--- config.mk ---
export PLATFORM = asap7
export DESIGN_NAME = store_buffer
export DESIGN_NICKNAME = d
export VERILOG_FILES = /design/src/rtl/store_buffer.sv
export SDC_FILE = /design/constraint.sdc
export NUM_CORES = 1
export LEC_CHECK = 0
export BUFFER_PORTS_ARGS = -buffer_cell BUFx4_ASAP7_75t_R
export CAP_MARGIN = 20
export CELL_PAD_IN_SITES_DETAIL_PLACEMENT = 1
export CELL_PAD_IN_SITES_GLOBAL_PLACEMENT = 1
export CORE_ASPECT_RATIO = 0.6
export CORE_MARGIN = 1
export CORE_UTILIZATION = 50
export CORNER = TC
export DETAILED_ROUTE_END_ITERATION = 12
export PLACE_DENSITY = 0.89
export SLEW_MARGIN = 10
export SYNTH_ARGS = -nofsm -noshare
export SYNTH_HDL_FRONTEND = slang
export SYNTH_SLANG_ARGS = --single-unit
--- constraint.sdc ---
# times in ps, capacitances in fF
create_clock -name clk -period 1355 [get_ports clk]
set_clock_uncertainty 20 [all_clocks]
set_input_delay 67.75 -clock clk [delete_from_list [all_inputs] [get_ports clk]]
set_output_delay 67.75 -clock clk [all_outputs]
set_load 5 [all_outputs]
--- src/rtl/store_buffer.sv ---
// In-order store buffer between the MEM stage and a single-ported data SRAM.
// Stores are lane-formed on entry and drain one per cycle when loads leave the port free.
module store_buffer #(
    parameter int DEPTH = 4,
    parameter int AW    = 32
) (
    input  logic                     clk,
    input  logic                     reset,
    input  logic                     st_valid,
    output logic                     st_ready,
    input  logic [AW-1:0]            st_addr,
    input  logic [31:0]              st_wdata,
    input  logic [2:0]               st_mode,
    input  logic                     ld_req,
    input  logic [AW-1:0]            ld_addr,
    output logic                     ld_conflict,
    output logic                     sram_en,
    output logic [3:0]               sram_we,
    output logic [AW-1:0]            sram_addr,
    output logic [31:0]              sram_wdata,
    output logic [$clog2(DEPTH):0]   count,
    output logic                     empty
);

    localparam int PW = $clog2(DEPTH);

    // Handshake: a store transfers on any rising edge where st_valid && st_ready;
    // st_ready depends only on occupancy, never on st_valid, and the buffer
    // offers no bypass while full.

    logic [AW-3:0]    waddr_q [DEPTH];
    logic [3:0]       we_q    [DEPTH];
    logic [31:0]      data_q  [DEPTH];
    logic [DEPTH-1:0] valid_q;
    logic [PW-1:0]    head_q, head_d;
    logic [PW-1:0]    tail_q, tail_d;
    logic [PW:0]      count_q, count_d;

    logic             enq;
    logic             drain;
    logic [3:0]       new_we;
    logic [31:0]      new_data;
    logic [DEPTH-1:0] hit;
    logic             unused_ld_lo;

    assign unused_ld_lo = ^ld_addr[1:0];

    always_comb begin
        new_we   = 4'b0000;
        new_data = st_wdata;
        case (st_mode)
            3'b001: begin
                new_we   = 4'b0001 << st_addr[1:0];
                new_data = {4{st_wdata[7:0]}};
            end
            3'b010: begin
                new_we   = st_addr[1] ? 4'b1100 : 4'b0011;
                new_data = {2{st_wdata[15:0]}};
            end
            3'b100: begin
                new_we   = 4'b1111;
                new_data = st_wdata;
            end
            // Malformed size: keep the slot so ordering holds, but write nothing.
            default: begin
                new_we   = 4'b0000;
                new_data = st_wdata;
            end
        endcase
    end

    always_comb begin
        hit = '0;
        for (int i = 0; i < DEPTH; i++) begin
            hit[i] = valid_q[i] && (waddr_q[i] == ld_addr[AW-1:2]);
        end
    end

    assign ld_conflict = ld_req && (|hit);
    assign st_ready    = (count_q != (PW+1)'(DEPTH));
    assign enq         = st_valid && st_ready;
    // A conflicting load is refused the port, so the matching store can always drain.
    assign drain       = (count_q != '0) && (!ld_req || ld_conflict);

    assign sram_en    = drain;
    assign sram_we    = drain ? we_q[head_q] : 4'b0000;
    assign sram_addr  = {waddr_q[head_q], 2'b00};
    assign sram_wdata = data_q[head_q];
    assign count      = count_q;
    assign empty      = (count_q == '0);

    always_comb begin
        head_d  = head_q;
        tail_d  = tail_q;
        count_d = count_q + (PW+1)'(enq) - (PW+1)'(drain);
        if (drain) begin
            head_d = head_q + PW'(1);
        end
        if (enq) begin
            tail_d = tail_q + PW'(1);
        end
    end

    always_ff @(posedge clk or posedge reset) begin
        if (reset) begin
            head_q  <= '0;
            tail_q  <= '0;
            count_q <= '0;
            valid_q <= '0;
            for (int i = 0; i < DEPTH; i++) begin
                waddr_q[i] <= '0;
                we_q[i]    <= '0;
                data_q[i]  <= '0;
            end
        end else begin
            head_q  <= head_d;
            tail_q  <= tail_d;
            count_q <= count_d;
            if (drain) begin
                valid_q[head_q] <= 1'b0;
            end
            if (enq) begin
                valid_q[tail_q] <= 1'b1;
                waddr_q[tail_q] <= st_addr[AW-1:2];
                we_q[tail_q]    <= new_we;
                data_q[tail_q]  <= new_data;
            end
        end
    end

endmodule

Yosys cells after proc, flatten, opt, wreduce, memory -nomap -nowiden
Cells that the tools add are included.
- flip-flop bits (word level): 275
- input port bits: 103
- output and inout bits: 75
- word-level logic and storage cells: 84
- $add $sub $neg: 4
- magnitude comparators: 7
- equality and inequality tests: 8
- shifts and indexed selects: 1
- multiplexer cells: 28
- bitwise operators: 5
- reduce and logical (&&, ||, !) cells: 15
- operator list (kind ; count):
    bitwise mux 128 bit ; 1
    bitwise mux 120 bit ; 1
    == test 30 bit ; 4
    2-to-1 mux 32 bit ; 3
    2-to-1 mux 30 bit ; 3
    binary-select mux 32 bit (select 2 bit) ; 1
    demux 32 bit (select 2 bit) ; 1
    one-hot mux 32 bit (2 select lines) ; 1
    binary-select mux 30 bit (select 2 bit) ; 1
    demux 30 bit (select 2 bit) ; 1
    2-to-1 mux 4 bit ; 7
    bitwise mux 16 bit ; 1
    one-hot mux 4 bit (3 select lines) ; 1
    logical AND 1 bit ; 10
    binary-select mux 4 bit (select 2 bit) ; 1
    demux 4 bit (select 2 bit) ; 1
    greater-or-equal comparator 3 bit (second input constant) ; 2
    < comparator 2 x 3 -> 1 bit (second input constant) ; 2
    inverter 2 -> 3 bit ; 2
    adder 2 x 1 -> 2 bit (second input constant) ; 2
    bitwise AND 4 bit ; 1
    demux 1 bit (select 2 bit) ; 2
    greater-or-equal comparator 2 x 1 -> 1 bit (second input constant) ; 2
    inverter 4 bit ; 1
    15 further kinds ; 16

Depth between registers and ports, before layout
Gate-level depths: netlist of run 1.
- depth after elaboration: 9
- gate-level depth with buffers: 12
- depth with buffers taken out: 10

Worst setup path before layout of run 1
No wires, ideal clock.
- kind: input -> register
- start point: input port ld_addr[26]
- end point: register count_q[2], in the netlist count[2]
- library setup time: 18.9 ps
- data arrival time: 422.9 ps
- data required time: 1316.1 ps
- setup slack: 893.2 ps
- stages: 12
- path buffers: 2
- cell sequence: BUFx4f -> AO222x2 -> OR4x1 -> OR3x1 -> OR5x1 -> AND5x2 -> NOR2x2 -> BUFx12f -> NAND2x1 -> FAx1 -> XNOR2x2 -> XNOR2x2
- word-level cells in the longest chain between the ends: 7
- elaborated cells between the ends (all ways): 13
- classes of those cells: add/sub: 1; eq/ne: 4; reduce/logical: 8
- ends and longest elaborated chain (item ; line ; RTL):
    from (decl) ; 15 ; input logic [AW-1:0] ld_addr,
    == test 30 bit ; 75 ; hit[i] = valid_q[i] && (waddr_q[i] == ld_addr[AW-1:2]);
    logical AND 1 bit ; 75 ;
    OR reduction 4 bit * ; 79 ; assign ld_conflict = ld_req && (|hit);
    logical AND 1 bit * ; 79 ;
    logical OR 1 bit * ; 83 ; assign drain = (count_q != '0) && (!ld_req || ld_conflict);
    logical AND 1 bit * ; 83 ;
    via sram_en ; 17 ; output logic sram_en,
    subtractor 3 x 1 -> 3 bit * ; 95 ; count_d = count_q + (PW+1)'(enq) - (PW+1)'(drain);
    via count_d[2] ; 37 ; logic [PW:0] count_q, count_d;
    to (signal assigned) ; 118 ; count_q <= count_d;
    to (decl) ; 37 ;
The timed path passes the listed nets; every way through them passes the cells marked *.
A chain may end at the register's enable or synchronous reset.

Final worst setup path of run 1
- start point: register waddr_q[84] in the netlist's numbering
- end point: output port sram_we[2]
- word-level cells in the longest chain between the ends: 7
- ends and longest elaborated chain (item ; line ; RTL):
    from (decl) ; 31 ; logic [AW-3:0] waddr_q [DEPTH];
    from (signal, indexed assignment) ; 124 ; waddr_q[tail_q] <= st_addr[AW-1:2];
    == test 30 bit ; 75 ;
    logical AND 1 bit ; 75 ;
    OR reduction 4 bit ; 79 ;
    logical AND 1 bit ; 79 ;
    logical OR 1 bit ; 83 ;
    logical AND 1 bit ; 83 ;
    2-to-1 mux 4 bit ; 86 ; assign sram_we = drain ? we_q[head_q] : 4'b0000;
    to (decl) ; 18 ; output logic [3:0] sram_we,
No other way between the ends.

==> results.md, run 1 <==
- Outcome: finished, final reports clean
- Hold Path Depth: 3
- Setup crit start kind: flop
- Post-synthesis compound-gate area fraction: 24.7%
- Simple logic cell fraction of the synthesized area: 20.7%
- Reg2Reg Launch Point: count[0]
- Remaining antenna violation count after routing: 0
- Data required time of the worst path: 1267 ps
- #FFs+latches synth: 275
- Largest area contributor in the netlist: DFFASRHQNx1
- Most numerous cell in the Yosys netlist: NAND2x1
- FF-to-FF End: waddr_q[97]
- # IOs: 178
- Crit. End Element: primary output
- WL M3: 2.90 mm
- Final hold vios: 0
- Period Utilization, post-route: 43.9%
- Setup TNS: 0 ps
- Post-route DRC: 0
- Rows: 62
- Max Cap Viol: 0
- M2 wire length: 2.45 mm
- Placed inst area: 266 um^2
- CP Cell Sequence: AO222x2, OR4x1, OR3x1, OR5x1, AND5x2, NOR2x2, OA21x2, BUFx4
- CTS tree: built
- Worst hold endpoint: waddr_q[44]
- M4 routed WL: 1.02 mm
- Total gr overflow: 0
- Hold_sp: st_addr[16]
- Top post-synthesis cells by count: 355 x NAND2x1, 275 x DFFASRHQNx1, 269 x OA21x2
- Worst Hold Class: in -> reg
- Die Footprint: 573 um^2
- Largest stage delay on the critical path: 84 ps
- Worst vdd ir: 2.40 mV
- RSZ-0062 raised after global routing: no
- Worst Hold Slack: 5.16 ps
- Critical-path maximum fanout: 11
- Crit Path Class: reg -> out
- CTS root buffer: BUFx8
- Fmax: 1680 MHz
- Via count: 17800
- Fin area: 276 um^2
- Gpl congestion: 0.638
- CP delay by family, top: simple AND/OR/NAND/NOR gates
- Final setup fails: 0
- XOR/XNOR share of the synthesized area: 5.10%
- Cells after Synth: 1674
- Routed WL: 6.57 mm
- CTS Buffer Depth: 3
- Post-synthesis sequential area ratio: 43.5%
- Number of global-route vias before repair: 16500
- First-pass GRT wire length: 9.77 mm
- Area contributors post-synth: DFFASRHQNx1 44%, NAND2x1 13%, OA21x2 11%, BUFx2 3.6%, OA211x2 3.6%
- Reg2reg setup slack: 810 ps
- Initial Util: 50.8%
- Mean Syn Cell Area: 0.143 um^2
- Slew Viols, Final: 0
- Share of cells above drive strength 1: 38.0%
- Crit path DAT: 507 ps
- Main combinational cell family by area after synthesis: compound AO/OA/AOI/OAI gates
- Post-DP HPWL: 4.55 mm
- Number of buffers created by CTS: 16
- Reg2Reg Depth: 6
- Chip Height: 19.0 um
- First drt pass iteration count: 6
- Total power: 1.67 mW
- Die W: 30.3 um
- PortBufs: 173
- Leak: 190 nW
- CORE AREA: 472 um^2
- Power Dens Cells: 6030 nW/um^2
- Clock insertion delay at the later pin of the skew report: 90 ps
- Routed len/inst: 2.94 um
- Clock transition at the registers of the reported paths: 24 ps
- Post-synthesis adder-cell area fraction: 0.0852%
- Slowest cell on crit path: DFFASRHQNx1
- Largest net degree at the start of global routing: 209
- Post-synth top flop: DFFASRHQNx1
- Diode count: 0
- GRT Total Usage: 13.5%
- Vias per cell: 7.99
- Ys async rst share: 100%
- Least-Margin Pin Slew: 282 ps
- Final Net Count: 2171
- Area growth from synthesis to layout: 15.3%
- Sink Count: 275
- Synth warn: 1
- Top cell type's share of synthesized area: 43.5%
- Final min period: 595 ps
- Htree depth: 1
- Post CTS Setup Buffer Count: 0
- WP buf/inv: 1
- Synthesized area: 240 um^2
- Slew HR: 11.9%
- DRT iter0 DRCs: 439
- Yosys cell types: 40
## flip-flops by register name, indices dropped and copies added (netlist names)
register / flops
count: 3
waddr_q: 120
tail_q: 2
we_q: 16
head_q: 2
data_q: 128
valid_q: 4
## worst max path at each step
| stage | startpoint | end | slack, ps | cells past startpoint |
|---|---|---|---|---|
| after floorplan | reset | count[0] | 507 | 1 |
| after global routing | waddr_q[84] | sram_we[2] | 747 | 8 |
| after global placement | count[0] | data_q[119] | 848 | 6 |
| after CTS | waddr_q[84] | sram_we[1] | 764 | 8 |
| final | waddr_q[84] | sram_we[2] | 760 | 8 |
| after detailed placement | count[0] | waddr_q[96] | 835 | 6 |
## stage by stage
stage	util, %	setup slack (ps)	cells
after floorplan	-	507	1949
after global placement	56.3	848	2163
after detailed placement	56.3	835	2163
after CTS	58.3	764	2228
after global routing	58.6	747	2232
final	58.6	760	2232
## kinds of logic (layout without fill, tap and decap cells)
group           Yosys count  after routing
buf+inv                 224            351
flops                   275            275
xor+xnor                 76             76
other cells               2            277
compound gates          548            548
simple gates            548            548
fa+ha+maj                 1              1
## worst reg2reg max path, delay by kind of cell (launching register included)
family / cells / stage delay, ps
and+or+nand+nor: 3 / 208
buffers and inverters: 2 / 117
AOI/OAI and AO/OA: 1 / 103
DFF: 1 / 75
## cells in the final DEF, fill, tap and decap left out, types with 12 or more instances in the layout
cell type / instances
OA21x2: 269
BUFx4: 173
OAI21x1: 60
AND2x2: 29
BUFx16f: 13
AND3x1: 13
NAND2x1: 355
AO221x1: 15
XOR2x2: 42
OR2x2: 70
AO21x1: 83
OR3x1: 19
AND4x1: 14
NOR2x1: 13
BUFx2: 40
DFFASRHQNx1: 275
OR4x1: 12
OA211x2: 73
TIEHIx1: 275
INVx1: 92
XNOR2x2: 32
## layer usage
metal	vias to the layer above	GRT usage (%)
M1	6138	-
M2	10100	34.2
M3	1357	24.5
M4	203	5.61
M5	2	2.47
M6	0	0
M7	-	0
## layout make-up
cell class,instances,area [um^2]
Fill cell,3295,196
Multi-Input combinational cell,1173,121
Sequential cell,275,104
Timing Repair Buffer,229,23.4
Tie cell,277,12.1
Clock buffer,19,5.18
Tap cell,156,4.55
Inverter,95,4.24
Clock inverter,8,1.30
## report_power, final
| part | switching [mW] | internal (mW) |
|---|---|---|
| Combinational | 0.454 | 0.481 |
| Sequential | 0.138 | 0.418 |
| Clock | 0.0905 | 0.0849 |
## timing repair
item | in CTS | in global routing
gates resized for setup | 0 | 0
hold buffers | 38 | 1
endpoints found under the hold margin | 152 | 4
Note: power is estimated with default switching activity, not from simulation.
==> run 2, diff against run 1 <==
CORE_UTILIZATION = 49   (was 50)
PLACE_DENSITY = 0.88   (was 0.89)
clock period = 610 ps   (was 1355 ps; I/O delays follow)
==> run 2 against run 1 <==
Clock power rose by 130%. Critical path type unchanged. Routed wire length is 3.4% higher. Die area is 1.9% higher.
==> results.md, run 2 (synthesized netlist as in run 1, its figures left out) <==
- Outcome: finished, final reports clean (unchanged)
- Worst Hold Class: in -> reg (unchanged)
- Data required time of the worst path: 560 ps (was 1267 ps)
- Htree depth: 1 (unchanged)
- Post-route DRC: 0 (unchanged)
- RSZ-0062 raised after global routing: no (unchanged)
- Total power: 3.76 mW (was 1.67 mW)
- Hold_sp: st_wdata[14] (was st_addr[16])
- Top reg by flops: data_q (unchanged)
- Largest net degree at the start of global routing: 209 (unchanged)
- NetSw: 1.52 mW (was 0.683 mW)
- Diode count: 0 (unchanged)
- Final min period: 556 ps
- Die Footprint: 584 um^2 (was 573 um^2)
- Placed cell count: 2169 (was 2163)
- Max Cap Viol: 0 (unchanged)
- Number of global-route vias before repair: 17300 (was 16500)
- Slew HR: 0.425% (was 11.9%)
- CTS root buffer: BUFx8 (unchanged)
- Gpl congestion: 0.637 (was 0.638)
- First-pass GRT wire length: 10.1 mm (was 9.77 mm)
- Number of buffers created by CTS: 16 (unchanged)
- Leak: 200 nW (was 190 nW)
- Most frequent cells in the layout: 355 x NAND2x1, 275 x DFFASRHQNx1, 275 x TIEHIx1 (unchanged)
- Routed len/inst: 2.85 um (was 2.94 um)
- Post_cts resized: 0 (unchanged)
- Gate power share: 56.7% (was 56.1%)
- Final hold vios: 0 (unchanged)
- Setup crit start kind: flop (unchanged)
- Crit. End Element: primary output (unchanged)
- Non-filler cells in the finished layout: 2389 (was 2232)
- Rows: 63 (was 62)
- Vias per cell: 7.86 (was 7.99)
- Remaining antenna violation count after routing: 0 (unchanged)
- Crit Path Class: reg -> out (unchanged)
- First drt pass iteration count: 4 (was 6)
- Total gr overflow: 0 (unchanged)
- Clock transition at the registers of the reported paths: 23 ps (was 24 ps)
- Dpl ws: 119 ps (was 835 ps)
- Slew Viols, Final: 0 (unchanged)
- Share of cells above drive strength 1: 42.3% (was 38.0%)
- Critical-path maximum fanout: 11 (unchanged)
- Final Net Count: 2325 (was 2171)
- Period Utilization, post-route: 91.1%
- Crit path DAT: 505 ps (was 507 ps)
- Routed WL: 6.80 mm (was 6.57 mm)
- Area growth from synthesis to layout: 19.9% (was 15.3%)
- Final setup fails: 0 (unchanged)
- Post-DP HPWL: 4.58 mm (was 4.55 mm)
- Reg2Reg Launch Point: waddr_q[84] (was count[0])
- Least-Margin Pin Slew: 319 ps (was 282 ps)
- Clock insertion delay at the later pin of the skew report: 89 ps (was 90 ps)
- PortBufs: 173 (unchanged)
- Worst setup startpoint: waddr_q[87] (was waddr_q[84])
- Flop pwr share: 32.7% (was 33.4%)
- Power Dens Cells: 13100 nW/um^2 (was 6030 nW/um^2)
- Via count: 18800 (was 17800)
- CTS Buffer Depth: 3 (unchanged)
- Sink Count: 275 (unchanged)
- Setup TNS: 0 ps (unchanged)
- Top Registers: data_q x128, waddr_q x120, we_q x16 (unchanged)
- Setup ws final: 54.1 ps (was 760 ps)
- Chip Height: 19.1 um (was 19.0 um)
- GRT Total Usage: 13.8% (was 13.5%)
- Most common cell after layout, fill and taps aside: NAND2x1 (unchanged)
- CORE AREA: 485 um^2 (was 472 um^2)
- CTS tree: built (unchanged)
- Clk network pwr share: 10.6% (was 10.5%)
- Fmax: 1800 MHz
- M4 routed WL: 1.16 mm (was 1.02 mm)
- Die W: 30.5 um (was 30.3 um)
- Max reg flops: 128 (unchanged)
- WL M3: 3.03 mm (was 2.90 mm)
- DRT iter0 DRCs: 414 (was 439)
- M2 wire length: 2.40 mm (was 2.45 mm)
- # IOs: 178 (unchanged)
- Initial Util: 49.4% (was 50.8%)
- P_int: 2.24 mW (was 0.984 mW)
- Worst vdd ir: 5.27 mV (was 2.40 mV)
- Sw Share: 40.4% (was 41.0%)
[run 2: cell types whose count changed in the layout (fill, tap and decap cells not counted), sizes merged]
cell	previous run	this run
CKINVDC	2	0
INV	101	99
BUF	248	407
[run 2: area by class of cell]
cell class / instances / area, um^2
Clock buffer: 24 / 6.07
Fill cell: 3468 / 198
Tap cell: 158 / 4.61
Sequential cell: 275 / 104
Inverter: 95 / 4.30
Multi-Input combinational cell: 1173 / 121
Tie cell: 277 / 12.1
Clock inverter: 4 / 0.335
Timing Repair Buffer: 383 / 34.3
[run 2: worst paths after layout]
kind,slack (ps),end,cells after the start
worst max-delay path,54,sram_we[3],8
worst min-delay path,3,data_q[78],4
worst max register to register,107,count[2],10
worst min register to register,37,valid_q[2],1
max in group asynchronous,392,waddr_q[98],8
min in group asynchronous,5,waddr_q[79],6
[run 2: metal layers]
layer / vias to the layer above / global-route usage, % / share of wire [%]
M5: 0 / 2.33 / 3.0
M3: 1550 / 25.3 / 45
M7: - / 0 / 0
M4: 207 / 6.40 / 17
M1: 6445 / - / -
M2: 10600 / 34.3 / 35
M6: 0 / 0 / 0
[run 2: what timing repair did]
item	CTS	global route
hold buffers	185	6
endpoints found under the hold margin	381	18
setup buffers	0	0
[run 2: power by group through the flow]
stage	Clock, mW	Sequential, mW	Combinational [mW]
floorplan	0	1.18	1.67
global placement	0	1.23	2.03
detailed placement	0	1.24	2.05
CTS	0.402	1.22	2.12
global route	0.417	1.24	2.21
finish	0.400	1.23	2.13
[run 2: through the flow]
step           utilization [%]  hold slack (ps)  area, um^2
2_1_floorplan                -             21.2         252
3_3_place_gp              54.9             37.0         266
3_5_place_dp              54.9             36.5         266
4_1_cts                   59.0           0.0662         286
5_1_grt                   59.2           0.0123         287
6_report                  59.2             2.91         287
[run 2: worst max-delay path: stages (launching register included)]
cell	delay, ps
DFFASRHQNx1	84
AO222x2	53
OR4x1	41
OR3x1	32
OR5x1	52
AND5x2	38
NOR2x2	40
OA21x2	34
BUFx4	30
